The PDK used here is IHP SG13G2 with a modified .lib file: the timing, capacitance and power values were changed, while the .lef, .gds and wire RC files are unchanged. All results below are for the modified .lib, and differ from what the original PDK gives.

## config.mk

```make
export PLATFORM = ihp-sg13g2
export DESIGN_NAME = buffer_reader
export DESIGN_NICKNAME = d
export VERILOG_FILES = /design/src/rtl/buffer_reader.sv
export SDC_FILE = /design/constraint.sdc
export NUM_CORES = 1
export LEC_CHECK = 0
export BUFFER_PORTS_ARGS = -buffer_cell sg13g2_buf_4
export CORE_UTILIZATION = 51
export DETAILED_ROUTE_END_ITERATION = 6
export GPL_TIMING_DRIVEN = 1
export LIB_FILES = /design/modified/sg13g2_stdcell_typ_1p20V_25C.lib
export PLACE_DENSITY = 0.76
export SLEW_MARGIN = 15
export SYNTH_ARGS = -nofsm -noshare
export SYNTH_HDL_FRONTEND = slang
export SYNTH_SLANG_ARGS = --single-unit
```

## constraint.sdc

```tcl
create_clock -name aclk -period 2.63 [get_ports aclk]
set_clock_uncertainty 0.05 [all_clocks]
set_input_delay 0 -clock aclk [delete_from_list [all_inputs] [get_ports aclk]]
set_output_delay 0 -clock aclk [all_outputs]
set_load 0.02 [all_outputs]
```

## src/rtl/buffer_reader.sv

```systemverilog
// buffer_reader: claims the newest ready buffer from the sync manager, then streams
// 2^log_length words from memory via AXI4 INCR read bursts to an AXI4-Stream master.
// One burst is outstanding at a time. Read data passes to the stream with zero latency.
module buffer_reader #(
  parameter int MM_ADDR_WIDTH = 32,
  parameter int DATA_WIDTH    = 32,
  parameter int MAX_BURST_LEN = 16
) (
  input  logic                     aclk,
  input  logic                     areset,
  input  logic                     start,
  input  logic [4:0]               log_length,
  output logic                     request,
  input  logic [MM_ADDR_WIDTH-1:0] read_buffer,
  output logic                     busy,
  output logic                     done,
  output logic                     error,
  output logic [MM_ADDR_WIDTH-1:0] m_axi_araddr,
  output logic [7:0]               m_axi_arlen,
  output logic [2:0]               m_axi_arsize,
  output logic [1:0]               m_axi_arburst,
  output logic                     m_axi_arvalid,
  input  logic                     m_axi_arready,
  input  logic [DATA_WIDTH-1:0]    m_axi_rdata,
  input  logic [1:0]               m_axi_rresp,
  input  logic                     m_axi_rlast,
  input  logic                     m_axi_rvalid,
  output logic                     m_axi_rready,
  output logic [DATA_WIDTH-1:0]    m_axis_tdata,
  output logic                     m_axis_tlast,
  output logic                     m_axis_tvalid,
  input  logic                     m_axis_tready
);

  localparam int BYTES      = DATA_WIDTH / 8;
  localparam int BYTE_SHIFT = $clog2(BYTES);

  typedef enum logic [2:0] {
    S_IDLE,
    S_REQ,
    S_LATCH,
    S_ADDR,
    S_DATA,
    S_DONE
  } state_t;

  state_t                   state_q, state_d;
  logic [31:0]              words_q;
  logic [31:0]              remaining_q;
  logic [MM_ADDR_WIDTH-1:0] addr_q;
  logic [7:0]               arlen_q;
  logic [7:0]               beat_cnt_q;
  logic                     error_q;

  logic                     start_ok;
  logic                     in_data;
  logic                     r_fire;
  logic                     last_of_burst;
  logic                     burst_end;
  logic [31:0]              remaining_next;
  logic [MM_ADDR_WIDTH-1:0] burst_bytes;

  // Beats in the next burst, minus one: min(MAX_BURST_LEN, n) - 1, with n >= 1.
  function automatic logic [7:0] burst_arlen(input logic [31:0] n);
    if (n >= 32'(MAX_BURST_LEN)) return 8'(MAX_BURST_LEN - 1);
    else                         return 8'(n - 32'd1);
  endfunction

  assign start_ok       = (state_q == S_IDLE) && start;
  assign in_data        = (state_q == S_DATA);
  assign r_fire         = in_data && m_axi_rvalid && m_axis_tready;
  assign last_of_burst  = (beat_cnt_q == arlen_q);
  assign burst_end      = r_fire && last_of_burst;
  assign remaining_next = remaining_q - 32'd1;
  assign burst_bytes    = (MM_ADDR_WIDTH'(arlen_q) + MM_ADDR_WIDTH'(1)) << BYTE_SHIFT;

  // State register.
  always_ff @(posedge aclk or posedge areset) begin
    // NOTE: clocked state uses non-blocking assignments so every register samples pre-edge values.
    if (areset) state_q <= S_IDLE;
    else        state_q <= state_d;
  end

  // Next-state logic; burst boundaries follow the beat counter, never rlast.
  always_comb begin
    // NOTE: default first so every path assigns state_d and no latch is inferred.
    state_d = state_q;
    case (state_q)
      S_IDLE:  if (start) state_d = S_REQ;
      S_REQ:   state_d = S_LATCH;
      S_LATCH: state_d = S_ADDR;
      S_ADDR:  if (m_axi_arready) state_d = S_DATA;
      S_DATA:  if (burst_end) state_d = (remaining_next != 32'd0) ? S_ADDR : S_DONE;
      S_DONE:  state_d = S_IDLE;
      default: state_d = S_IDLE;
    endcase
  end

  // Read bookkeeping: length, address, remaining words, beat count, sticky error.
  always_ff @(posedge aclk or posedge areset) begin
    if (areset) begin
      words_q     <= '0;
      remaining_q <= '0;
      addr_q      <= '0;
      arlen_q     <= '0;
      beat_cnt_q  <= '0;
      error_q     <= 1'b0;
    end else begin
      if (start_ok) begin
        words_q <= 32'd1 << log_length;
        error_q <= 1'b0;
      end
      // The sync manager has swapped buffers by now, so read_buffer is the claimed one.
      if (state_q == S_LATCH) begin
        remaining_q <= words_q;
        addr_q      <= read_buffer;
        arlen_q     <= burst_arlen(words_q);
      end
      if ((state_q == S_ADDR) && m_axi_arready) beat_cnt_q <= '0;
      if (r_fire) begin
        remaining_q <= remaining_next;
        beat_cnt_q  <= beat_cnt_q + 8'd1;
        if ((m_axi_rresp != 2'b00) || (m_axi_rlast != last_of_burst)) error_q <= 1'b1;
      end
      if (burst_end) begin
        addr_q <= addr_q + burst_bytes;
        if (remaining_next != 32'd0) arlen_q <= burst_arlen(remaining_next);
      end
    end
  end

  assign request       = (state_q == S_REQ);
  assign busy          = (state_q != S_IDLE);
  assign done          = (state_q == S_DONE);
  assign error         = error_q;

  assign m_axi_araddr  = addr_q;
  assign m_axi_arlen   = arlen_q;
  assign m_axi_arsize  = 3'(BYTE_SHIFT);
  assign m_axi_arburst = 2'b01;
  assign m_axi_arvalid = (state_q == S_ADDR);

  assign m_axi_rready  = in_data && m_axis_tready;
  assign m_axis_tdata  = m_axi_rdata;
  assign m_axis_tvalid = in_data && m_axi_rvalid;
  assign m_axis_tlast  = in_data && m_axi_rvalid && (remaining_q == 32'd1);

endmodule

```

## ihp-sg13g2_excerpts/config.mk

```make
# Some lines of ihp-sg13g2/config.mk
# A value set with ?= is a default, which the design's own settings replace.
export DONT_USE_CELLS += \
sg13g2_lgcp_1 \
sg13g2_sighold \
sg13g2_slgcp_1 \
sg13g2_dfrbp_2
export IO_PLACER_V ?= Metal2
export IO_PLACER_H ?= Metal3
export MIN_ROUTING_LAYER    ?= Metal2
export MAX_ROUTING_LAYER    ?= Metal5
```

## ihp-sg13g2_excerpts/tech.lef

```lef
# Some lines of ihp-sg13g2/lef/sg13g2_tech.lef
LAYER Metal1
  TYPE ROUTING ;
  DIRECTION HORIZONTAL ;
  PITCH 0.42 ;
  WIDTH 0.16 ;
END Metal1
LAYER Metal2
  TYPE ROUTING ;
  DIRECTION VERTICAL ;
  PITCH 0.48 ;
  WIDTH 0.20 ;
END Metal2
LAYER Metal3
  TYPE ROUTING ;
  DIRECTION HORIZONTAL ;
  PITCH 0.42 ;
  WIDTH 0.20 ;
END Metal3
LAYER Metal4
  TYPE ROUTING ;
  DIRECTION VERTICAL ;
  PITCH 0.48 ;
  WIDTH 0.20 ;
END Metal4
LAYER Metal5
  TYPE ROUTING ;
  DIRECTION HORIZONTAL ;
  PITCH 0.42 ;
  WIDTH 0.20 ;
END Metal5
# Some lines of ihp-sg13g2/lef/sg13g2_stdcell.lef
SITE CoreSite
  CLASS CORE ;
  SIZE 0.48 BY 3.78 ;
END CoreSite
```

## ihp-sg13g2_excerpts/setRC.tcl

```tcl
# Some lines of ihp-sg13g2/setRC.tcl
# Resistance in kohm and capacitance in pF, per um of wire. Final timing uses extracted values instead.
set_layer_rc -layer Metal2 -resistance 2.53519E-03 -capacitance 1.69121E-04
set_layer_rc -layer Metal3 -resistance 1.54329E-03 -capacitance 1.82832E-04
set_layer_rc -layer Metal4 -resistance 6.31424E-04 -capacitance 1.66454E-04
set_layer_rc -layer Metal5 -resistance 6.84051E-04 -capacitance 8.57431E-05
set_wire_rc -signal -resistance 2.07259E-03 -capacitance 1.73072E-04
set_wire_rc -clock -resistance 2.48603E-03 -capacitance 1.44812E-04
```

## ihp-sg13g2_excerpts/modified/cells.lib

```liberty
/* Modified .lib (not the original IHP SG13G2 values) */
/* Excerpt of the modified library that the flow read. It holds, for a selection of cell families,
   the type with the most instances after synthesis of the first run. It also covers part of the
   worst setup path after layout of the first run. Delay tables are given for some arcs of that
   path, cut to the rows and columns near its slews and loads. Where several tables fit an arc's
   edges, the slowest sets its delay; tables that set no delay on this path are left out. Further
   tables are examples, with their first few index points only. Everything else is left out. */
/* /design/modified/sg13g2_stdcell_typ_1p20V_25C.lib (modified) */
library (sg13g2_stdcell_typ_1p20V_25C) {
  delay_model : table_lookup;
  capacitive_load_unit (1,pf);
  leakage_power_unit : "1pW";
  time_unit : "1ns";
  voltage_unit : "1V";
  nom_voltage : 1.2;
  power_lut_template (POWER_7x7ds1) {
    variable_1 : input_transition_time;
    variable_2 : total_output_net_capacitance;
  }
  lu_table_template (TIMING_DELAY_7x7ds1) {
    variable_1 : input_net_transition;
    variable_2 : total_output_net_capacitance;
  }
  power_lut_template (passive_POWER_7x1ds1) {
    variable_1 : input_transition_time;
  }
  cell (sg13g2_a21oi_1) {
    area : 9.072;
    cell_leakage_power : 91.5816;
    pin (Y) {
      direction : "output";
      function : "!((A1*A2)+B1)";
    }
    pin (A1) {
      direction : "input";
      capacitance : 0.00250155;
    }
    pin (A2) {
      direction : "input";
      capacitance : 0.00253108;
    }
    pin (B1) {
      direction : "input";
      capacitance : 0.00238898;
    }
  }
  cell (sg13g2_a22oi_1) {
    area : 10.8486;
    pin (Y) {
      direction : "output";
      function : "!((A1*A2)+(B1*B2))";
      timing () {
        related_pin : "B1";
        timing_sense : negative_unate;
        timing_type : combinational;
        when : "(A1 * !A2)";
        cell_fall (TIMING_DELAY_7x7ds1) {
          index_1 ("0.6408, 1.263");
          index_2 ("0.001, 0.0234");
          values ( \
            "0.161479, 0.417086", \
            "0.206085, 0.566219" \
          );
        }
      }
    }
    pin (A1) {
      direction : "input";
      capacitance : 0.002576;
    }
    pin (A2) {
      direction : "input";
      capacitance : 0.00256942;
    }
    pin (B1) {
      direction : "input";
      capacitance : 0.00252143;
    }
    pin (B2) {
      direction : "input";
      capacitance : 0.00250277;
    }
  }
  cell (sg13g2_and2_1) {
    area : 9.072;
    cell_leakage_power : 103.208;
    pin (X) {
      direction : "output";
      function : "(A*B)";
      timing () {
        related_pin : "A";
        timing_sense : positive_unate;
        timing_type : combinational;
        cell_rise (TIMING_DELAY_7x7ds1) {
          index_1 ("0.0186, 0.0966, 0.174");
          index_2 ("0.001, 0.0234");
          values ( \
            "0.0755791, 0.153993", \
            "0.112275, 0.191799", \
            "0.136357, 0.216822" \
          );
        }
      }
    }
    pin (A) {
      direction : "input";
      capacitance : 0.00244086;
    }
    pin (B) {
      direction : "input";
      capacitance : 0.00243468;
    }
  }
  cell (sg13g2_buf_1) {
    area : 7.2576;
    cell_leakage_power : 63.9839;
    pin (X) {
      direction : "output";
      function : "A";
    }
    pin (A) {
      direction : "input";
      capacitance : 0.00235393;
    }
  }
  cell (sg13g2_dfrbpq_1) {
    area : 48.9888;
    cell_leakage_power : 260.363;
    pin (Q) {
      direction : "output";
      function : "IQ";
      timing () {
        related_pin : "CLK";
        timing_sense : non_unate;
        timing_type : rising_edge;
        cell_fall (TIMING_DELAY_7x7ds1) {
          index_1 ("0.0186, 0.0966");
          index_2 ("0.001, 0.0234, 0.039");
          values ( \
            "0.168171, 0.227939, 0.265667", \
            "0.209164, 0.26907, 0.306947" \
          );
        }
      }
    }
    pin (CLK) {
      direction : "input";
      capacitance : 0.00285277;
      internal_power () {
        rise_power (passive_POWER_7x1ds1) {
          index_1 ("0.0186, 0.0966");
          values ( \
            "0.00651761, 0.00628969" \
          );
        }
      }
    }
    pin (D) {
      direction : "input";
      capacitance : 0.00146221;
    }
    pin (RESET_B) {
      direction : "input";
      capacitance : 0.00523926;
    }
    ff (IQ,IQN) {
      clear : "RESET_B'";
      clocked_on : "CLK";
      next_state : "D";
    }
  }
  cell (sg13g2_dlygate4sd3_1) {
    area : 16.3296;
    pin (X) {
      direction : "output";
      function : "A";
      timing () {
        related_pin : "A";
        timing_sense : positive_unate;
        timing_type : combinational;
        cell_fall (TIMING_DELAY_7x7ds1) {
          index_1 ("0.174, 0.3294");
          index_2 ("0.001, 0.0234, 0.039");
          values ( \
            "0.578448, 0.68162, 0.733812", \
            "0.658833, 0.762003, 0.813701" \
          );
        }
      }
    }
    pin (A) {
      direction : "input";
      capacitance : 0.00156182;
    }
  }
  cell (sg13g2_inv_1) {
    area : 5.4432;
    cell_leakage_power : 24.5712;
    pin (Y) {
      direction : "output";
      function : "!(A)";
      timing () {
        related_pin : "A";
        timing_sense : negative_unate;
        timing_type : combinational;
        cell_rise (TIMING_DELAY_7x7ds1) {
          index_1 ("0.0186, 0.0966");
          index_2 ("0.001, 0.0234");
          values ( \
            "0.0230325, 0.0950845", \
            "0.0446134, 0.142664" \
          );
        }
      }
    }
    pin (A) {
      direction : "input";
      capacitance : 0.00275275;
    }
  }
  cell (sg13g2_mux2_1) {
    area : 18.144;
    cell_leakage_power : 113.316;
    pin (X) {
      direction : "output";
      function : "(!S*A0)+(S*A1)";
      timing () {
        related_pin : "A0";
        timing_sense : positive_unate;
        timing_type : combinational;
        cell_rise (TIMING_DELAY_7x7ds1) {
          index_1 ("0.0186, 0.0966");
          index_2 ("0.001, 0.0234, 0.039");
          values ( \
            "0.102647, 0.1944, 0.252074", \
            "0.148788, 0.240974, 0.298773" \
          );
        }
      }
    }
    pin (A0) {
      direction : "input";
      capacitance : 0.00225225;
    }
    pin (A1) {
      direction : "input";
      capacitance : 0.00233653;
    }
    pin (S) {
      direction : "input";
      capacitance : 0.00409075;
    }
  }
  cell (sg13g2_nand2_1) {
    area : 7.2576;
    cell_leakage_power : 57.6844;
    pin (Y) {
      direction : "output";
      function : "!(A*B)";
      timing () {
        related_pin : "B";
        timing_sense : negative_unate;
        timing_type : combinational;
        cell_fall (TIMING_DELAY_7x7ds1) {
          index_1 ("0.0966, 0.174, 0.3294");
          index_2 ("0.001, 0.0234, 0.039");
          values ( \
            "0.0704394, 0.194771, 0.270843", \
            "0.087286, 0.231704, 0.311522", \
            "0.108953, 0.292151, 0.381959" \
          );
        }
      }
    }
    pin (A) {
      direction : "input";
      capacitance : 0.00265506;
    }
    pin (B) {
      direction : "input";
      capacitance : 0.00273987;
    }
  }
  cell (sg13g2_nor2_1) {
    area : 7.2576;
    cell_leakage_power : 45.6079;
    pin (Y) {
      direction : "output";
      function : "!(A+B)";
      internal_power () {
        related_pin : "B";
        rise_power (POWER_7x7ds1) {
          index_1 ("0.0186, 0.0966");
          index_2 ("0.001, 0.0234");
          values ( \
            "0.0015888, 0.00188597", \
            "0.00152947, 0.00170581" \
          );
        }
      }
    }
    pin (A) {
      direction : "input";
      capacitance : 0.00301027;
    }
    pin (B) {
      direction : "input";
      capacitance : 0.00288987;
    }
  }
  cell (sg13g2_nor4_1) {
    area : 10.8864;
    pin (Y) {
      direction : "output";
      function : "!(A+B+C+D)";
      timing () {
        related_pin : "D";
        timing_sense : negative_unate;
        timing_type : combinational;
        cell_rise (TIMING_DELAY_7x7ds1) {
          index_1 ("0.174, 0.3294, 0.6408");
          index_2 ("0.0234, 0.039");
          values ( \
            "0.57023, 0.837188", \
            "0.653854, 0.922503", \
            "0.802959, 1.09157" \
          );
        }
      }
    }
    pin (A) {
      direction : "input";
      capacitance : 0.00295688;
    }
    pin (B) {
      direction : "input";
      capacitance : 0.00297297;
    }
    pin (C) {
      direction : "input";
      capacitance : 0.00294261;
    }
    pin (D) {
      direction : "input";
      capacitance : 0.00280426;
    }
  }
  cell (sg13g2_o21ai_1) {
    area : 9.072;
    cell_leakage_power : 87.3816;
    pin (Y) {
      direction : "output";
      function : "!((A1+A2)*B1)";
      timing () {
        related_pin : "A1";
        timing_sense : negative_unate;
        timing_type : combinational;
        cell_rise (TIMING_DELAY_7x7ds1) {
          index_1 ("0.0186, 0.0966, 0.174");
          index_2 ("0.001, 0.0234, 0.039");
          values ( \
            "0.0868939, 0.290715, 0.430279", \
            "0.123953, 0.332842, 0.472774", \
            "0.148049, 0.368895, 0.509339" \
          );
        }
      }
      internal_power () {
        related_pin : "B1";
        rise_power (POWER_7x7ds1) {
          index_1 ("0.0186, 0.0966");
          index_2 ("0.001, 0.0234");
          values ( \
            "0.00160531, 0.00209212", \
            "0.00145993, 0.00186839" \
          );
        }
      }
    }
    pin (A1) {
      direction : "input";
      capacitance : 0.00316926;
    }
    pin (A2) {
      direction : "input";
      capacitance : 0.00314016;
    }
    pin (B1) {
      direction : "input";
      capacitance : 0.00301705;
    }
  }
  cell (sg13g2_or3_1) {
    area : 12.7008;
    cell_leakage_power : 60.9615;
    pin (X) {
      direction : "output";
      function : "(A+B+C)";
      timing () {
        related_pin : "A";
        timing_sense : positive_unate;
        timing_type : combinational;
        cell_rise (TIMING_DELAY_7x7ds1) {
          index_1 ("0.0186, 0.0966");
          index_2 ("0.001, 0.0234, 0.039");
          values ( \
            "0.0832778, 0.170534, 0.22692", \
            "0.13602, 0.223785, 0.28012" \
          );
        }
      }
    }
    pin (A) {
      direction : "input";
      capacitance : 0.00194567;
    }
    pin (B) {
      direction : "input";
      capacitance : 0.00189572;
    }
    pin (C) {
      direction : "input";
      capacitance : 0.00180231;
    }
  }
  cell (sg13g2_tiehi) {
    area : 7.2576;
    cell_leakage_power : 33.6783;
    pin (L_HI) {
      direction : "output";
      function : "1";
    }
  }
  cell (sg13g2_xnor2_1) {
    area : 14.5152;
    cell_leakage_power : 107.122;
    pin (Y) {
      direction : "output";
      function : "!(A^B)";
      timing () {
        related_pin : "A";
        timing_sense : non_unate;
        timing_type : combinational;
        cell_rise (TIMING_DELAY_7x7ds1) {
          index_1 ("0.0186, 0.0966, 0.174");
          index_2 ("0.001, 0.0234");
          values ( \
            "0.0886656, 0.303856", \
            "0.133559, 0.35629", \
            "0.161447, 0.401578" \
          );
        }
      }
    }
    pin (A) {
      direction : "input";
      capacitance : 0.00460987;
    }
    pin (B) {
      direction : "input";
      capacitance : 0.00417241;
    }
  }
}
```

The following results are with the modified .lib, not the original.
Word level (Yosys, flattened, before mapping)
Index checks and enable logic that the tools add are counted.
{"block": "op_classes", "div_mod_pow": 0, "n_shift": 1, "order_cmp": 2, "n_reduce_logical": 16, "n_mux": 19, "eq_ne": 11, "addsub": 6, "n_bitwise": 0, "n_mul": 0}
{"cell": "32-bit 2-to-1 mux", "n": 4}
{"cell": "32-bit by 5-bit greater-or-equal comparator with 1-bit output, second input constant", "n": 2}
{"cell": "8-bit 2-to-1 mux", "n": 7}
{"cell": "32-bit by 11-bit adder with 32-bit output", "n": 1}
{"cell": "32-bit by 1-bit equality test with 1-bit output, second input constant", "n": 1}
{"cell": "32-bit nonzero test", "n": 1}
{"cell": "1-bit by 5-bit << shifter with 32-bit output, first input constant", "n": 1}
{"cell": "32-bit by 1-bit subtractor with 32-bit output, second input constant", "n": 1}
{"cell": "8-bit by 1-bit subtractor with 8-bit output, second input constant", "n": 2}
{"cell": "3-bit one-hot mux with 5 select lines", "n": 1}
{"cell": "3-bit 2-to-1 mux", "n": 4}
{"cell": "8-bit by 1-bit adder with 9-bit output, second input constant", "n": 1}
{"cell": "8-bit by 1-bit adder with 8-bit output, second input constant", "n": 1}
{"cell": "8-bit equality test", "n": 1}
{"cell": "2-bit nonzero test", "n": 4}
{"cell": "1-bit logical AND", "n": 7}
{"cell": "3-bit by 2-bit equality test with 1-bit output, second input constant", "n": 2}
{"cell": "3-bit equality test, second input constant", "n": 2}
{"cell": "2-bit by 1-bit != test with 1-bit output, second input constant", "n": 2}
{"cell": "3-bit by 1-bit equality test with 1-bit output, second input constant", "n": 1}
{"cell": "3-bit logical NOT", "n": 1}
{"cell": "1-bit 2-to-1 mux", "n": 3}
{"cell": "3-bit AND reduction", "n": 1}
{"cell": "3-bit nonzero test", "n": 1}
{"cell": "other kinds (3)", "n": 3}
{"block": "totals", "input_bits": 78, "ramBits": 0, "elab_cells": 62, "latch_bits": 0, "out_inout_bits": 85, "n_memories": 0, "reg_bits": 116, "romBits": 0}

Logic depth before layout (Yosys ltp)
Gate-level depths: netlist of the first run.
{"block": "logic_depth", "ltp_word": 6, "ltp_mapped": 12, "depth_no_buf": 7}

Least setup slack after synthesis of the first run
Ideal clock, no wire load.
{"block": "synth_path", "path_type": "register to register", "from": "register arlen_q[2] (netlist: m_axi_arlen[2])", "to": "register addr_q[19] (netlist: m_axi_araddr[19])", "stages_incl_launch_ff": 13, "period_less_slack_ns": 2.225, "setup_ns": 0.158, "arrival_time_ns": 2.017, "required_ns": 2.422, "path_slack_ns": 0.405, "path_buffers": 5, "path_cell_list": "dfrbpq_1 -> buf_4 -> nand3_1 -> buf_2 -> nor4_1 -> nor4_1 -> or4_1 -> buf_4 -> a21oi_2 -> and2_1 -> buf_2 -> buf_4 -> a221oi_1"}
{"block": "synth_via", "elab_chain_cells": 3, "elab_cells_between_ends": 6, "classes_between": "2 x add/sub; 1 x eq/ne; 1 x mux; 2 x reduce/logical"}
{"element": "start: declaration", "line": "51", "source": "logic [7:0] arlen_q;"}
{"element": "start signal: assignment", "line": "117", "source": "arlen_q <= burst_arlen(words_q);"}
{"element": "start signal: assignment", "line": "127", "source": "if (remaining_next != 32'd0) arlen_q <= burst_arlen(remaining_next);"}
{"element": "8-bit by 1-bit adder with 9-bit output / 8-bit equality test (equally long branches)", "line": "75, 72"}
{"element": "32-bit by 11-bit adder with 32-bit output / 1-bit logical AND (equally long branches)", "line": "126, 73"}
{"element": "32-bit 2-to-1 mux / 2-bit nonzero test (equally long branches)"}
{"element": "end signal: assignment", "line": "116", "source": "addr_q <= read_buffer;"}
{"element": "end signal: assignment", "line": "126", "source": "addr_q <= addr_q + burst_bytes;"}
{"element": "end: declaration", "line": "50", "source": "logic [MM_ADDR_WIDTH-1:0] addr_q;"}
Several ways; a longest one is shown, not always the timed one.
A chain may end at the register's enable or synchronous reset.

Worst setup path in the final report of the first run
{"block": "layout_path", "from": "register state_q[0]", "to": "register words_q[13]"}
{"block": "layout_via", "elab_chain_cells": 2}
{"element": "start: declaration", "line": "47", "source": "state_t state_q, state_d;"}
{"element": "start signal: assignment", "line": "81", "source": "else state_q <= state_d;"}
{"element": "3-bit logical NOT", "line": "69", "source": "assign start_ok = (state_q == S_IDLE) && start;"}
{"element": "1-bit logical AND", "line": "69"}
{"element": "end signal: assignment", "line": "110", "source": "words_q <= 32'd1 << log_length;"}
{"element": "end: declaration", "line": "48", "source": "logic [31:0] words_q;"}
No other way between the ends.

The excerpt's cells in the synthesized netlist of the first run
{"lib_cell": "dfrbpq_1", "n": 116, "area_um2": 5682.7}
{"lib_cell": "o21ai_1", "n": 100, "area_um2": 907.2}
{"lib_cell": "nor2_1", "n": 91, "area_um2": 660.4}
{"lib_cell": "buf_1", "n": 87, "area_um2": 631.4}
{"lib_cell": "nand2_1", "n": 82, "area_um2": 595.1}
{"lib_cell": "inv_1", "n": 71, "area_um2": 386.5}
{"lib_cell": "a21oi_1", "n": 51, "area_um2": 462.7}
{"lib_cell": "and2_1", "n": 26, "area_um2": 235.9}
{"lib_cell": "a22oi_1", "n": 25, "area_um2": 271.2}
{"lib_cell": "nor4_1", "n": 22, "area_um2": 239.5}
{"lib_cell": "xnor2_1", "n": 19, "area_um2": 275.8}
{"lib_cell": "or3_1", "n": 12, "area_um2": 152.4}
{"lib_cell": "mux2_1", "n": 6, "area_um2": 108.9}
{"lib_cell": "tiehi", "n": 1, "area_um2": 7.3}
{"lib_cell": "other types (23)", "n": 229, "area_um2": 2652.7}
{"lib_cell": "all cells", "n": 938, "area_um2": 13269.6}

Cell delays on the worst setup path of the routed design of the first run
Loads are pin plus wire capacitance. Wire resistance can move a delay away from a plain table lookup.
{"block": "layout_launch", "path_type": "register to register", "launch_clk_at_ns": 0.5148}
{"lib_cell": "dfrbpq_1", "pins": "CLK->Q", "edges": "rise->fall", "input_wire_delay_ns": 0.0000, "input_slew_ns": 0.0317, "fanout": 2, "load_cap_pF": 0.0070, "cell_delay_ns": 0.1910}
{"lib_cell": "buf_1", "pins": "A->X", "edges": "fall->fall", "input_wire_delay_ns": 0.0000, "input_slew_ns": 0.0334, "fanout": 8, "load_cap_pF": 0.0302, "cell_delay_ns": 0.1709}
{"lib_cell": "nor2b_1", "pins": "A->Y", "edges": "fall->rise", "input_wire_delay_ns": 0.0005, "input_slew_ns": 0.1311, "fanout": 2, "load_cap_pF": 0.0072, "cell_delay_ns": 0.1542}
{"lib_cell": "nand2_1", "pins": "B->Y", "edges": "rise->fall", "input_wire_delay_ns": 0.0001, "input_slew_ns": 0.1333, "fanout": 4, "load_cap_pF": 0.0261, "cell_delay_ns": 0.2250}
{"lib_cell": "nor4_1", "pins": "D->Y", "edges": "fall->rise", "input_wire_delay_ns": 0.0008, "input_slew_ns": 0.1911, "fanout": 4, "load_cap_pF": 0.0290, "cell_delay_ns": 0.6755}
{"lib_cell": "a22oi_1", "pins": "B1->Y", "edges": "rise->fall", "input_wire_delay_ns": 0.0005, "input_slew_ns": 0.7610, "fanout": 1, "load_cap_pF": 0.0052, "cell_delay_ns": 0.2213}
{"lib_cell": "dlygate4sd3_1", "pins": "A->X", "edges": "fall->fall", "input_wire_delay_ns": 0.0001, "input_slew_ns": 0.1904, "fanout": 1, "load_cap_pF": 0.0064, "cell_delay_ns": 0.6120}
{"lib_cell": "inv_1", "pins": "A->Y", "edges": "fall->rise", "input_wire_delay_ns": 0.0001, "input_slew_ns": 0.0612, "fanout": 1, "load_cap_pF": 0.0017, "cell_delay_ns": 0.0374}
{"block": "layout_path_end", "arrival_time_ns": 2.8041, "required_ns": 2.9752, "path_slack_ns": 0.1711}

The following results are with the modified .lib, not the original.
==> results of run 1 <==
kinds of logic after synthesis:
logic type             synth area share, %
XOR/XNOR                              2.84
AO/OA/AOI/OAI                         17.9
AND/OR/NAND/NOR                       25.4
other                                0.109
multiplexers                         0.820
flip-flops                            42.8
buffers and inverters                 10.0
flip-flops by register name, summed over array words and instances, names as in the netlist:
register,cells
m_axi_araddr,32
remaining_q,32
words_q,32
beat_cnt_q,8
m_axi_arlen,8
state_q,3
error,1
per-layer routing:
layer | track usage, % | vias to the layer above | share of wire [%]
Metal4 | 0.472 | 6 | 6.5
Metal3 | 16.6 | 347 | 41
Metal2 | 29.7 | 3551 | 52
Metal1 | - | 3766 | -
Metal5 | 0 | - | 0.12
cell type report:
type	count	area, um2
fillers	1187	8120
multi-input cells	637	6290
flip-flops and latches	116	5680
repair buffers	276	3440
clock buffers	49	1500
inverters	71	386
clock inverters	12	65.3
tie cells	5	36.3
through the flow:
step                      total power [mW]  utilization [%]  worst slack [ns]  hold slack (ns)  setup TNS (ns)
after floorplan                       4.00                -            0.0308           0.0589               0
after global placement                4.82             56.3             0.268          -0.0499               0
after detailed placement              4.89             56.3             0.182          -0.0499               0
after CTS                             7.00             67.9            0.0769            0.142               0
after global routing                  7.55             68.2           -0.0275            0.175         -0.0320
final                                 7.08             68.2             0.171            0.167               0
placed cells by master (no fill, tap or decap), drive strengths merged, types with 23 or more instances in the layout:
cell and count:
inv 83, nand2 82, a21oi 55, nor4 23
buf 244, a22oi 25, a221oi 40, dlygate4sd3 81
dfrbpq 116, nor3 34, nor2 91, nand3 30
o21ai 100, and2 26
worst max path at each step:
stage | startpoint | to
6_report | state_q[0] | words_q[13]
5_1_grt | m_axi_arlen[0] | m_axi_araddr[15]
4_1_cts | remaining_q[9] | m_axis_tlast
3_5_place_dp | m_axi_arlen[0] | m_axi_araddr[12]
3_3_place_gp | m_axi_arlen[0] | m_axi_araddr[12]
2_1_floorplan | areset | beat_cnt_q[0]
synthesized netlist by cell type (all sizes together):
master / count / share of area (%)
dfrbpq: 116 / 43
buf: 112 / 7.1
o21ai: 100 / 6.8
nor2: 91 / 5.0
nand2: 82 / 4.5
inv: 71 / 2.9
a21oi: 55 / 3.9
a221oi: 40 / 4.4
nor3: 34 / 2.4
nand3: 30 / 2.1
and2: 26 / 1.8
a22oi: 25 / 2.0
nor4: 23 / 2.0
nand4: 20 / 1.6
xnor2: 19 / 2.1
nor2b: 14 / 0.98
and3: 13 / 1.2
or3: 12 / 1.1
nand2b: 10 / 0.72
a21o: 8 / 0.77
and4: 8 / 0.88
or2: 8 / 0.55
xor2: 7 / 0.77
mux2: 6 / 0.82
nand3b: 3 / 0.29
or4: 3 / 0.33
tiehi: 1 / 0.055
tielo: 1 / 0.055
where the power goes:
| group | total, mW | switching (mW) | internal [mW] |
|---|---|---|---|
| registers | 2.41 | 0.483 | 1.93 |
| logic | 2.67 | 1.71 | 0.964 |
| clock network | 2.00 | 0.754 | 1.24 |
| total | 7.08 | 2.95 | 4.14 |
tightest hold or removal path: stages:
cell	delay [ns]
dlygate4sd3_1	0.48
buf_4	0.11
inv_1	0.04
a221oi_1	0.07
timing repair:
action                                  4_1_cts  5_1_grt
endpoints found under the setup margin        1       13
hold endpoints to repair                    107        0
hold buffers                                 83        0
pin swaps                                     1        7
setup buffers                                 2       10
resized for setup                             2        8
==> reports/qor.csv, run 1 <==
stage,metric,value,unit
global_route,GRT overflow,0,
critical_path,"Max FO, Critical Path",8,
power_and_ir_drop,Leak,382,nW
detailed_routing,post-detailed-route count of antenna-violating nets,0,
timing,final hold viol count,0,
critical_path,reg2reg setup slack,0.17,ns
worst_hold_path,Hold Crit Start,read_buffer[10],
detailed_routing,1st-iter DRT viols,558,
finish,n_diodes,0,
floorplan,Ports,163,
critical_path,R2R cell count,7,
global_route,first-pass GRT wire length,51000,um
timing,relative slew slack,69.6,%
timing,slew at the pin with the worst max-slew slack,0.761,ns
floorplan,Starting Density,52.0,%
timing,RSZ-0062 raised after global routing,true,
global_route,Overall Global Routing Usage,11.3,%
floorplan,row cnt,42,
yosys,post-synthesis cell count,938,
clock_tree,CTS tree,done,
yosys,Netlist Area Pre-Place,13300,um2
clock_tree,Clock Latency Late Sink,0.53,ns
detailed_routing,mean number of vias per cell,6.58,
critical_path,crit-path leading delay family,simple AND/OR/NAND/NOR gates,
finish,Nets,1234,
power_and_ir_drop,Power Density,407,nW/um2
finish,design area,17400,um2
detailed_routing,Metal4 Wirelength,2160,um
yosys,Synth Warn #,1,
floorplan,CORE AREA,25500,um2
yosys,Mean Syn Cell Area,14.1,um2
critical_path,R2R Path End,words_q[13],
critical_path,worst-path cell chain,buf_1 > nor2b_1 > nand2_1 > nor4_1 > a22oi_1 > dlygate4sd3_1 > inv_1,
timing,fin crit share,93.5,%
power_and_ir_drop,maximum vdd ir drop,9790,uV
detailed_routing,Metal2 wire length,17400,um
critical_path,Critical path buffers and inverters,3,
global_route,initial antenna violation count,0,
yosys,post-synthesis register bit count,116,
timing,Tmin final,2.46,ns
worst_hold_path,Worst Hold Depth,4,
clock_tree,clock sinks,116,
critical_path,Slowest cell on crit path,nor4_1,
critical_path,max incr delay on CP,0.68,ns
clock_tree,Root Driver,buf_8,
floorplan,Horiz. Die Dim,196,um
floorplan,die area,38500,um2
placed_design,DP HPWL,22400,um
detailed_routing,drt pass-1 iters,5,
detailed_routing,via count,7670,
critical_path,Worst R2R Start,state_q[0],
yosys,sequential fraction of the synthesis area,42.8,%
run_status,failing checks,max-fanout violations,
timing,Fmax,407,MHz
placed_design,GPL Wtd Cong,0.516,
finish,share of layout cells above drive strength 1,14.3,%
critical_path,Crit. path cell count,7,
clock_tree,CTS Buffer Depth,3,
critical_path,CP Capture Type,flop,
clock_tree,TritonCTS Buffers,49,
detailed_routing,WL Metal3,13700,um
timing,# setup viols final,0,
global_route,vias in the first global route,7451,
job,Max Cap Viol,0,
timing,Final Max Tran Viols,0,
placed_design,port bufs,93,
detailed_routing,Total Wirelength,33200,um
critical_path,Worst Setup Path Type,flop to flop,
critical_path,CP Launch Type,flop,
run_status,outcome,"finished, violations left",
yosys,Netlist cell types,37,
floorplan,# Taps,0,
worst_hold_path,Hold Path End,m_axi_araddr[10],
global_route,pin count of the biggest net entering global routing,17,
critical_path,Worst Path Required,2.98,ns
worst_hold_path,path type of the worst min-delay path,primary input to flop,
finish,Area Overhead vs Synth,31.1,%
critical_path,CP arrival,2.80,ns
detailed_routing,DRC viols,0,
timing,max-fanout violation count,1,
detailed_routing,wire per inst,28.5,um
placed_design,placed cell count,1012,
floorplan,die span in y,196,um
placed_design,Placed Area,14400,um2
clock_tree,"Reg clk slew, reported paths",0.03,ns
finish,"non-filler cells, final",1166,
clock_tree,H-tree Lvls,5,
Power figures use the tool's default switching activity.
==> run 2, diff against run 1 <==
- CORE_ASPECT_RATIO: unset -> 0.75
- CTS_BUF_LIST: unset -> sg13g2_buf_16
The following results are with the modified .lib, not the original.
==> reports/qor.csv, run 2 (same netlist as run 1, synthesis figures left out) <==
stage,metric,value,unit,change
floorplan,die span in y,175,um,was 196 um
critical_path,R2R cell count,9,,was 7
finish,"commonest non-fill, non-tap cell in the layout",dfrbpq_1,,unchanged
critical_path,crit-path leading delay family,compound AO/OA/AOI/OAI gates,,was simple AND/OR/NAND/NOR gates
critical_path,Critical path buffers and inverters,2,,was 3
power_and_ir_drop,Leak,360,nW,was 382 nW
floorplan,# Taps,0,,unchanged
global_route,first-pass GRT wire length,54600,um,was 51000 um
global_route,Metal2 usage,28.8,%,was 29.7%
timing,slew at the pin with the worst max-slew slack,0.443,ns,was 0.761 ns
clock_tree,Clock Latency Late Sink,0.40,ns,was 0.53 ns
placed_design,DP HPWL,23900,um,was 22400 um
critical_path,end point of the critical path,m_axi_araddr[18],,was words_q[13]
global_route,initial antenna violation count,0,,unchanged
critical_path,CP Capture Type,flop,,unchanged
run_status,outcome,"finished, violations left",,unchanged
floorplan,CORE AREA,25300,um2,was 25500 um2
critical_path,Slowest cell on crit path,or4_1,,was nor4_1
critical_path,worst-path cell chain,buf_1 > a21oi_1 > a221oi_1 > o21ai_1 > or4_1 > buf_1 > a21oi_2 > nand4_1 > a221oi_1,,was buf_1 > nor2b_1 > nand2_1 > nor4_1 > a22oi_1 > dlygate4sd3_1 > inv_1
clock_tree,CTS Buffer Depth,3,,unchanged
global_route,Overall Global Routing Usage,12.1,%,was 11.3%
global_route,Metal4 GRT Util,0.146,%,was 0.472%
clock_tree,H-tree Lvls,5,,unchanged
timing,relative slew slack,82.3,%,was 69.6%
finish,Nets,1220,,was 1234
detailed_routing,wire per inst,30.6,um,was 28.5 um
detailed_routing,mean number of vias per cell,6.64,,was 6.58
global_route,grt Metal3 use,20.3,%,was 16.6%
critical_path,CP arrival,2.66,ns,was 2.80 ns
placed_design,Placed Area,14300,um2,was 14400 um2
floorplan,Starting Density,52.5,%,was 52.0%
clock_tree,clock sinks,116,,unchanged
placed_design,port bufs,93,,unchanged
timing,Final Max Tran Viols,0,,unchanged
detailed_routing,DRC viols,0,,unchanged
power_and_ir_drop,maximum vdd ir drop,18900,uV,was 9790 uV
clock_tree,TritonCTS Buffers,49,,unchanged
run_status,failing checks,max-fanout violations,,unchanged
floorplan,row cnt,36,,was 42
critical_path,"Max FO, Critical Path",8,,unchanged
floorplan,die area,38700,um2,was 38500 um2
clock_tree,CTS tree,done,,unchanged
placed_design,GPL Wtd Cong,0.508,,was 0.516
timing,Fmax,403,MHz,was 407 MHz
detailed_routing,Total Wirelength,35200,um,was 33200 um
clock_tree,"Reg clk slew, reported paths",0.03,ns,about the same
timing,Tmin final,2.48,ns,was 2.46 ns
global_route,grt peak-use layer,Metal2,,unchanged
timing,max-fanout violation count,1,,unchanged
detailed_routing,drt pass-1 iters,5,,unchanged
finish,n_diodes,0,,unchanged
timing,TNS Setup,0,ns,unchanged
finish,share of layout cells above drive strength 1,14.1,%,was 14.3%
power_and_ir_drop,Power Density,440,nW/um2,was 407 nW/um2
critical_path,reg2reg setup slack,0.15,ns,was 0.17 ns
floorplan,Ports,163,,unchanged
critical_path,CP Launch Type,flop,,unchanged
detailed_routing,post-detailed-route count of antenna-violating nets,0,,unchanged
worst_hold_path,path type of the worst min-delay path,primary input to async pin,,was primary input to flop
detailed_routing,1st-iter DRT viols,555,,was 558
floorplan,Horiz. Die Dim,221,um,was 196 um
finish,"commonest non-fill, non-tap cells in the layout","dfrbpq_1, o21ai_1, buf_4",,unchanged
finish,Area Overhead vs Synth,35.3,%,was 31.1%
critical_path,max incr delay on CP,0.35,ns,was 0.68 ns
finish,design area,17900,um2,was 17400 um2
global_route,GRT overflow,0,,unchanged
timing,RSZ-0062 raised after global routing,false,,was true
timing,final hold viol count,0,,unchanged
critical_path,Worst R2R Start,m_axi_arlen[2],,was state_q[0]
critical_path,Critical Path Start,m_axi_arlen[2],,was state_q[0]
job,Max Cap Viol,0,,unchanged
critical_path,Worst Path Required,2.81,ns,was 2.98 ns
timing,fin crit share,94.3,%,was 93.5%
timing,# setup viols final,0,,unchanged
global_route,vias in the first global route,7692,,was 7451
global_route,pin count of the biggest net entering global routing,17,,unchanged
critical_path,Worst Setup Path Type,flop to flop,,unchanged
clock_tree,Root Driver,buf_16,,was buf_8
critical_path,Crit. path cell count,9,,was 7
detailed_routing,via count,7652,,was 7670
critical_path,R2R Path End,m_axi_araddr[18],,was words_q[13]
-- run 2: worst reg2reg max path, stage by stage, from the launching register on --
cell      delay [ns]
dfrbpq_1        0.28
buf_1           0.23
a21oi_1         0.13
a221oi_1        0.24
o21ai_1         0.18
or4_1           0.35
buf_1           0.19
a21oi_2         0.24
nand4_1         0.20
a221oi_1        0.22
-- run 2: metal layers --
metal / share of wire [%] / routed length (um)
Metal2: 50 / 17500
Metal4: 3.7 / 1320
Metal5: 0 / 0
Metal3: 47 / 16400
-- run 2: worst min path at each step --
stage | to | slack [ns] | start
detailed placement | m_axis_tdata[26] | -0.05 | m_axi_rdata[26]
finish | m_axi_araddr[11] | 0.01 | areset
floorplan | m_axi_rready | 0.06 | m_axis_tready
global placement | m_axis_tdata[26] | -0.05 | m_axi_rdata[26]
global route | m_axi_araddr[11] | 0.03 | areset
CTS | m_axi_araddr[11] | 0.003 | areset
-- run 2: power by group --
group	internal (mW)	switching [mW]
registers	1.93	0.507
clock network	1.84	0.920
logic	0.957	1.73
total	4.73	3.16
-- run 2: layout make-up --
| cell class | instances | area (um2) |
|---|---|---|
| clock buffers | 49 | 2220 |
| clock inverters | 12 | 65.3 |
| fillers | 1161 | 7330 |
| inverters | 71 | 386 |
| multi-input cells | 637 | 6270 |
| flip-flops and latches | 116 | 5680 |
| tie cells | 5 | 36.3 |
| repair buffers | 262 | 3280 |
-- run 2: through the flow --
stage               hold slack (ns)  total power [mW]  worst slack, ns  std cells  util (%)
floorplan                    0.0589              4.00           0.0308        941         -
global placement            -0.0499              4.86            0.276       1010      56.8
detailed placement          -0.0499              4.92            0.133       1010      56.8
CTS                         0.00257              7.81           0.0628       1147      70.7
global route                 0.0275              8.38          0.00157       1152      71.0
finish                       0.0104              7.89            0.150       1152      71.0
-- run 2: what timing repair did --
action / CTS / global route
setup endpoints to repair: 0 / 22
hold buffers: 76 / 0
gates resized for setup: 0 / 6
endpoints found under the hold margin: 99 / 0
setup buffers: 0 / 5
==> run 3, diff against run 2 <==
- ABC_AREA: unset -> 1
- CAP_MARGIN: unset -> 20
- PLACE_DENSITY: 0.76 -> 0.77
The following results are with the modified .lib, not the original.
==> reports/qor.csv, run 3 <==
stage,metric,value,unit,change
power_and_ir_drop,clock share of power,33.6,%,was 35.0%
yosys,synth top area cells,"dfrbpq_1, o21ai_1, nand2_1, inv_1, buf_1",,"was dfrbpq_1, o21ai_1, nor2_1, buf_1, nand2_1"
detailed_routing,wire per inst,30.4,um,was 30.6 um
placed_design,GPL Wtd Cong,0.529,,was 0.508
detailed_routing,drt pass-1 iters,4,,was 5
clock_tree,Clock Latency Late Sink,0.40,ns,about the same
finish,n_diodes,0,,unchanged
timing,# setup viols final,45,,was 0
placed_design,port bufs,93,,unchanged
detailed_routing,WL Metal3,17300,um,was 16400 um
timing,Final Max Tran Viols,0,,unchanged
detailed_routing,post-detailed-route count of antenna-violating nets,0,,unchanged
power_and_ir_drop,Psw,3.39,mW,was 3.16 mW
timing,RSZ-0062 raised after global routing,true,,was false
clock_tree,"Reg clk slew, reported paths",0.03,ns,about the same
finish,"commonest non-fill, non-tap cells in the layout","buf_1, inv_1, nand2_1",,"was dfrbpq_1, o21ai_1, buf_4"
critical_path,"Max FO, Critical Path",4,,was 8
yosys,Netlist cell types,34,,was 37
finish,Nets,1444,,was 1220
timing,Tmin final,4.19,ns,was 2.48 ns
yosys,Netlist Area Pre-Place,13000,um2,was 13300 um2
detailed_routing,1st-iter DRT viols,937,,was 555
placed_design,DP HPWL,23700,um,was 23900 um
power_and_ir_drop,maximum vdd ir drop,7100,uV,was 18900 uV
critical_path,Worst Setup Path Type,flop to output pin,,was flop to flop
clock_tree,CTS Buffer Depth,3,,unchanged
critical_path,CP Capture Type,output pin,,was flop
power_and_ir_drop,Power Density,428,nW/um2,was 440 nW/um2
timing,hold slack,0.0423,ns,was 0.0104 ns
job,Max Cap Viol,0,,unchanged
yosys,post-synth top area cell,dfrbpq_1,,unchanged
yosys,"Primary FF master, synth",dfrbpq_1,,unchanged
run_status,failing checks,"max-fanout violations, negative setup slack",,was max-fanout violations
power_and_ir_drop,Seq pwr share,27.8,%,was 30.9%
floorplan,Horiz. Die Dim,220,um,was 221 um
detailed_routing,Total Wirelength,41800,um,was 35200 um
timing,final hold viol count,0,,unchanged
yosys,"count leader, synth",nand2_1,,was dfrbpq_1
timing,relative slew slack,82.7,%,was 82.3%
critical_path,worst-path cell chain,nor2_2 > nand4_1 > nor2b_2 > nand4_1 > nor2_2 > nand4_1 > nor2_2 > nand4_1 > nor2_2 > nand4_1 > nor2_2 > nand4_1 > buf_4 > nor3_2 > nand2_2 > a21oi_2 > nand4_1 > buf_4 > nor2b_2 > buf_4,,was buf_1 > a21oi_1 > a221oi_1 > o21ai_1 > or4_1 > buf_1 > a21oi_2 > nand4_1 > a221oi_1
power_and_ir_drop,Leak,326,nW,was 360 nW
power_and_ir_drop,P_int,4.95,mW,was 4.73 mW
floorplan,CORE AREA,25000,um2,was 25300 um2
yosys,sequential fraction of the synthesis area,43.6,%,was 42.8%
timing,fin worst setup slack,-1.56,ns,was 0.150 ns
power_and_ir_drop,Comb power frac,38.7,%,was 34.1%
yosys,Synth Warn #,1,,unchanged
clock_tree,CTS tree,done,,unchanged
detailed_routing,DRC viols,0,,unchanged
floorplan,# Taps,0,,unchanged
global_route,GRT overflow,0,,unchanged
clock_tree,Root Driver,buf_16,,unchanged
global_route,Overall Global Routing Usage,14.2,%,was 12.1%
run_status,outcome,"finished, violations left",,unchanged
worst_hold_path,path type of the worst min-delay path,primary input to flop,,was primary input to async pin
power_and_ir_drop,Tot Pwr,8.34,mW,was 7.89 mW
global_route,vias in the first global route,8792,,was 7692
global_route,pin count of the biggest net entering global routing,17,,unchanged
critical_path,crit-path leading delay family,simple AND/OR/NAND/NOR gates,,was compound AO/OA/AOI/OAI gates
critical_path,Slowest cell on crit path,nor3_2,,was or4_1
clock_tree,clock sinks,116,,unchanged
critical_path,CP arrival,4.14,ns,was 2.66 ns
detailed_routing,mean number of vias per cell,6.47,,was 6.64
power_and_ir_drop,Net Sw Frac,40.7,%,was 40.0%
yosys,"top cells by count, synth","nand2_1, inv_1, o21ai_1",,"was dfrbpq_1, o21ai_1, nor2_1"
timing,max-fanout violation count,1,,unchanged
clock_tree,TritonCTS Buffers,49,,unchanged
timing,slew at the pin with the worst max-slew slack,0.434,ns,was 0.443 ns
floorplan,Ports,163,,unchanged
finish,"commonest non-fill, non-tap cell in the layout",buf_1,,was dfrbpq_1
yosys,Mean Syn Cell Area,13.2,um2,was 14.1 um2
global_route,first-pass GRT wire length,62800,um,was 54600 um
critical_path,Worst Path Required,2.58,ns,was 2.81 ns
detailed_routing,Metal4 Wirelength,4300,um,was 1320 um
yosys,post-synthesis cell count,987,,was 938
floorplan,die area,38100,um2,was 38700 um2
timing,Fmax,239,MHz,was 403 MHz
finish,Area Overhead vs Synth,49.5,%,was 35.3%
floorplan,row cnt,36,,unchanged
timing,fin crit share,159,%,was 94.3%
critical_path,Critical path buffers and inverters,3,,was 2
critical_path,max incr delay on CP,0.27,ns,was 0.35 ns
clock_tree,H-tree Lvls,5,,unchanged
yosys,area share of the leading cell type in the synthesized netlist,43.6,%,was 42.8%
detailed_routing,via count,8909,,was 7652
critical_path,cell mode on critical path,nand4_1,,
global_route,initial antenna violation count,0,,unchanged
floorplan,Starting Density,52.0,%,was 52.5%
finish,share of layout cells above drive strength 1,18.2,%,was 14.1%
yosys,post-synthesis register bit count,116,,unchanged
detailed_routing,Metal2 wire length,20000,um,was 17500 um
floorplan,die span in y,173,um,was 175 um
critical_path,CP Launch Type,flop,,unchanged
-- run 3: cell families after synthesis --
family | Yosys count | share of synthesized area (%)
muxes | 2 | 0.279
DFF | 116 | 43.6
buffers and inverters | 235 | 11.1
and+or+nand+nor | 363 | 23.6
AOI/OAI and AO/OA | 237 | 17.7
other | 2 | 0.111
xor gates and xnor gates | 32 | 3.57
-- run 3: repair_timing --
| item | in CTS | in global routing |
|---|---|---|
| endpoints found under the hold margin | 92 | 0 |
| resized for setup | 38 | 58 |
| pin swaps | 24 | 56 |
| cloned | 0 | 0 |
| setup buffers | 68 | 36 |
| endpoints found under the setup margin | 35 | 55 |
| hold buffers | 72 | 0 |
-- run 3: worst paths after layout --
| kind | from | endpoint | slack, ns | cells after the start |
|---|---|---|---|---|
| worst max register to register | remaining_q[1] | m_axi_arlen[3] | -1.52 | 22 |
| worst min register to register | words_q[24] | words_q[24] | 0.29 | 2 |
| worst max-delay path | remaining_q[1] | m_axis_tlast | -1.56 | 20 |
| min in group asynchronous | areset | words_q[0] | 0.07 | 3 |
| worst min-delay path | m_axi_rresp[1] | error | 0.04 | 3 |
| max in group asynchronous | areset | remaining_q[19] | 1.72 | 5 |
-- run 3: power groups by stage --
stage,sequential [mW],combinational (mW),clock (mW)
floorplan,2.34,1.52,0
global placement,2.25,2.62,0
global route,2.37,3.55,2.89
finish,2.32,3.23,2.80
CTS,2.26,2.94,2.76
detailed placement,2.26,2.67,0
-- run 3: layout make-up --
| class | instances | area (um2) |
|---|---|---|
| Multi-Input combinational cell | 634 | 6110 |
| Sequential cell | 116 | 5690 |
| Fill cell | 905 | 5550 |
| Timing Repair Buffer | 404 | 4460 |
| Clock buffer | 49 | 2220 |
| Inverter | 156 | 878 |
| Clock inverter | 12 | 65.3 |
| Tie cell | 5 | 36.3 |
-- run 3: routing by layer --
metal / up-vias / global-route usage (%) / share of wire (%)
Metal5: - / 0 / 0.36
Metal4: 25 / 1.82 / 10
Metal3: 640 / 21.4 / 42
Metal2: 4150 / 35.2 / 48
Metal1: 4094 / - / -
-- run 3: tightest hold or removal path, cell delays in order --
cell	delay, ns
buf_4	0.09
o21ai_1	0.22
o21ai_1	0.11
-- run 3: through the flow --
stage	cells	utilization (%)	area [um2]	TNS [ns]	worst slack (ns)
after global placement	1201	61.1	15300	-12.29	-0.598
after detailed placement	1201	61.1	15300	-17.42	-0.778
final	1376	77.8	19500	-39.90	-1.56
after floorplan	990	-	13100	-19.55	-0.846
after CTS	1399	77.5	19400	-23.51	-1.12
after global routing	1376	77.8	19500	-50.27	-1.80
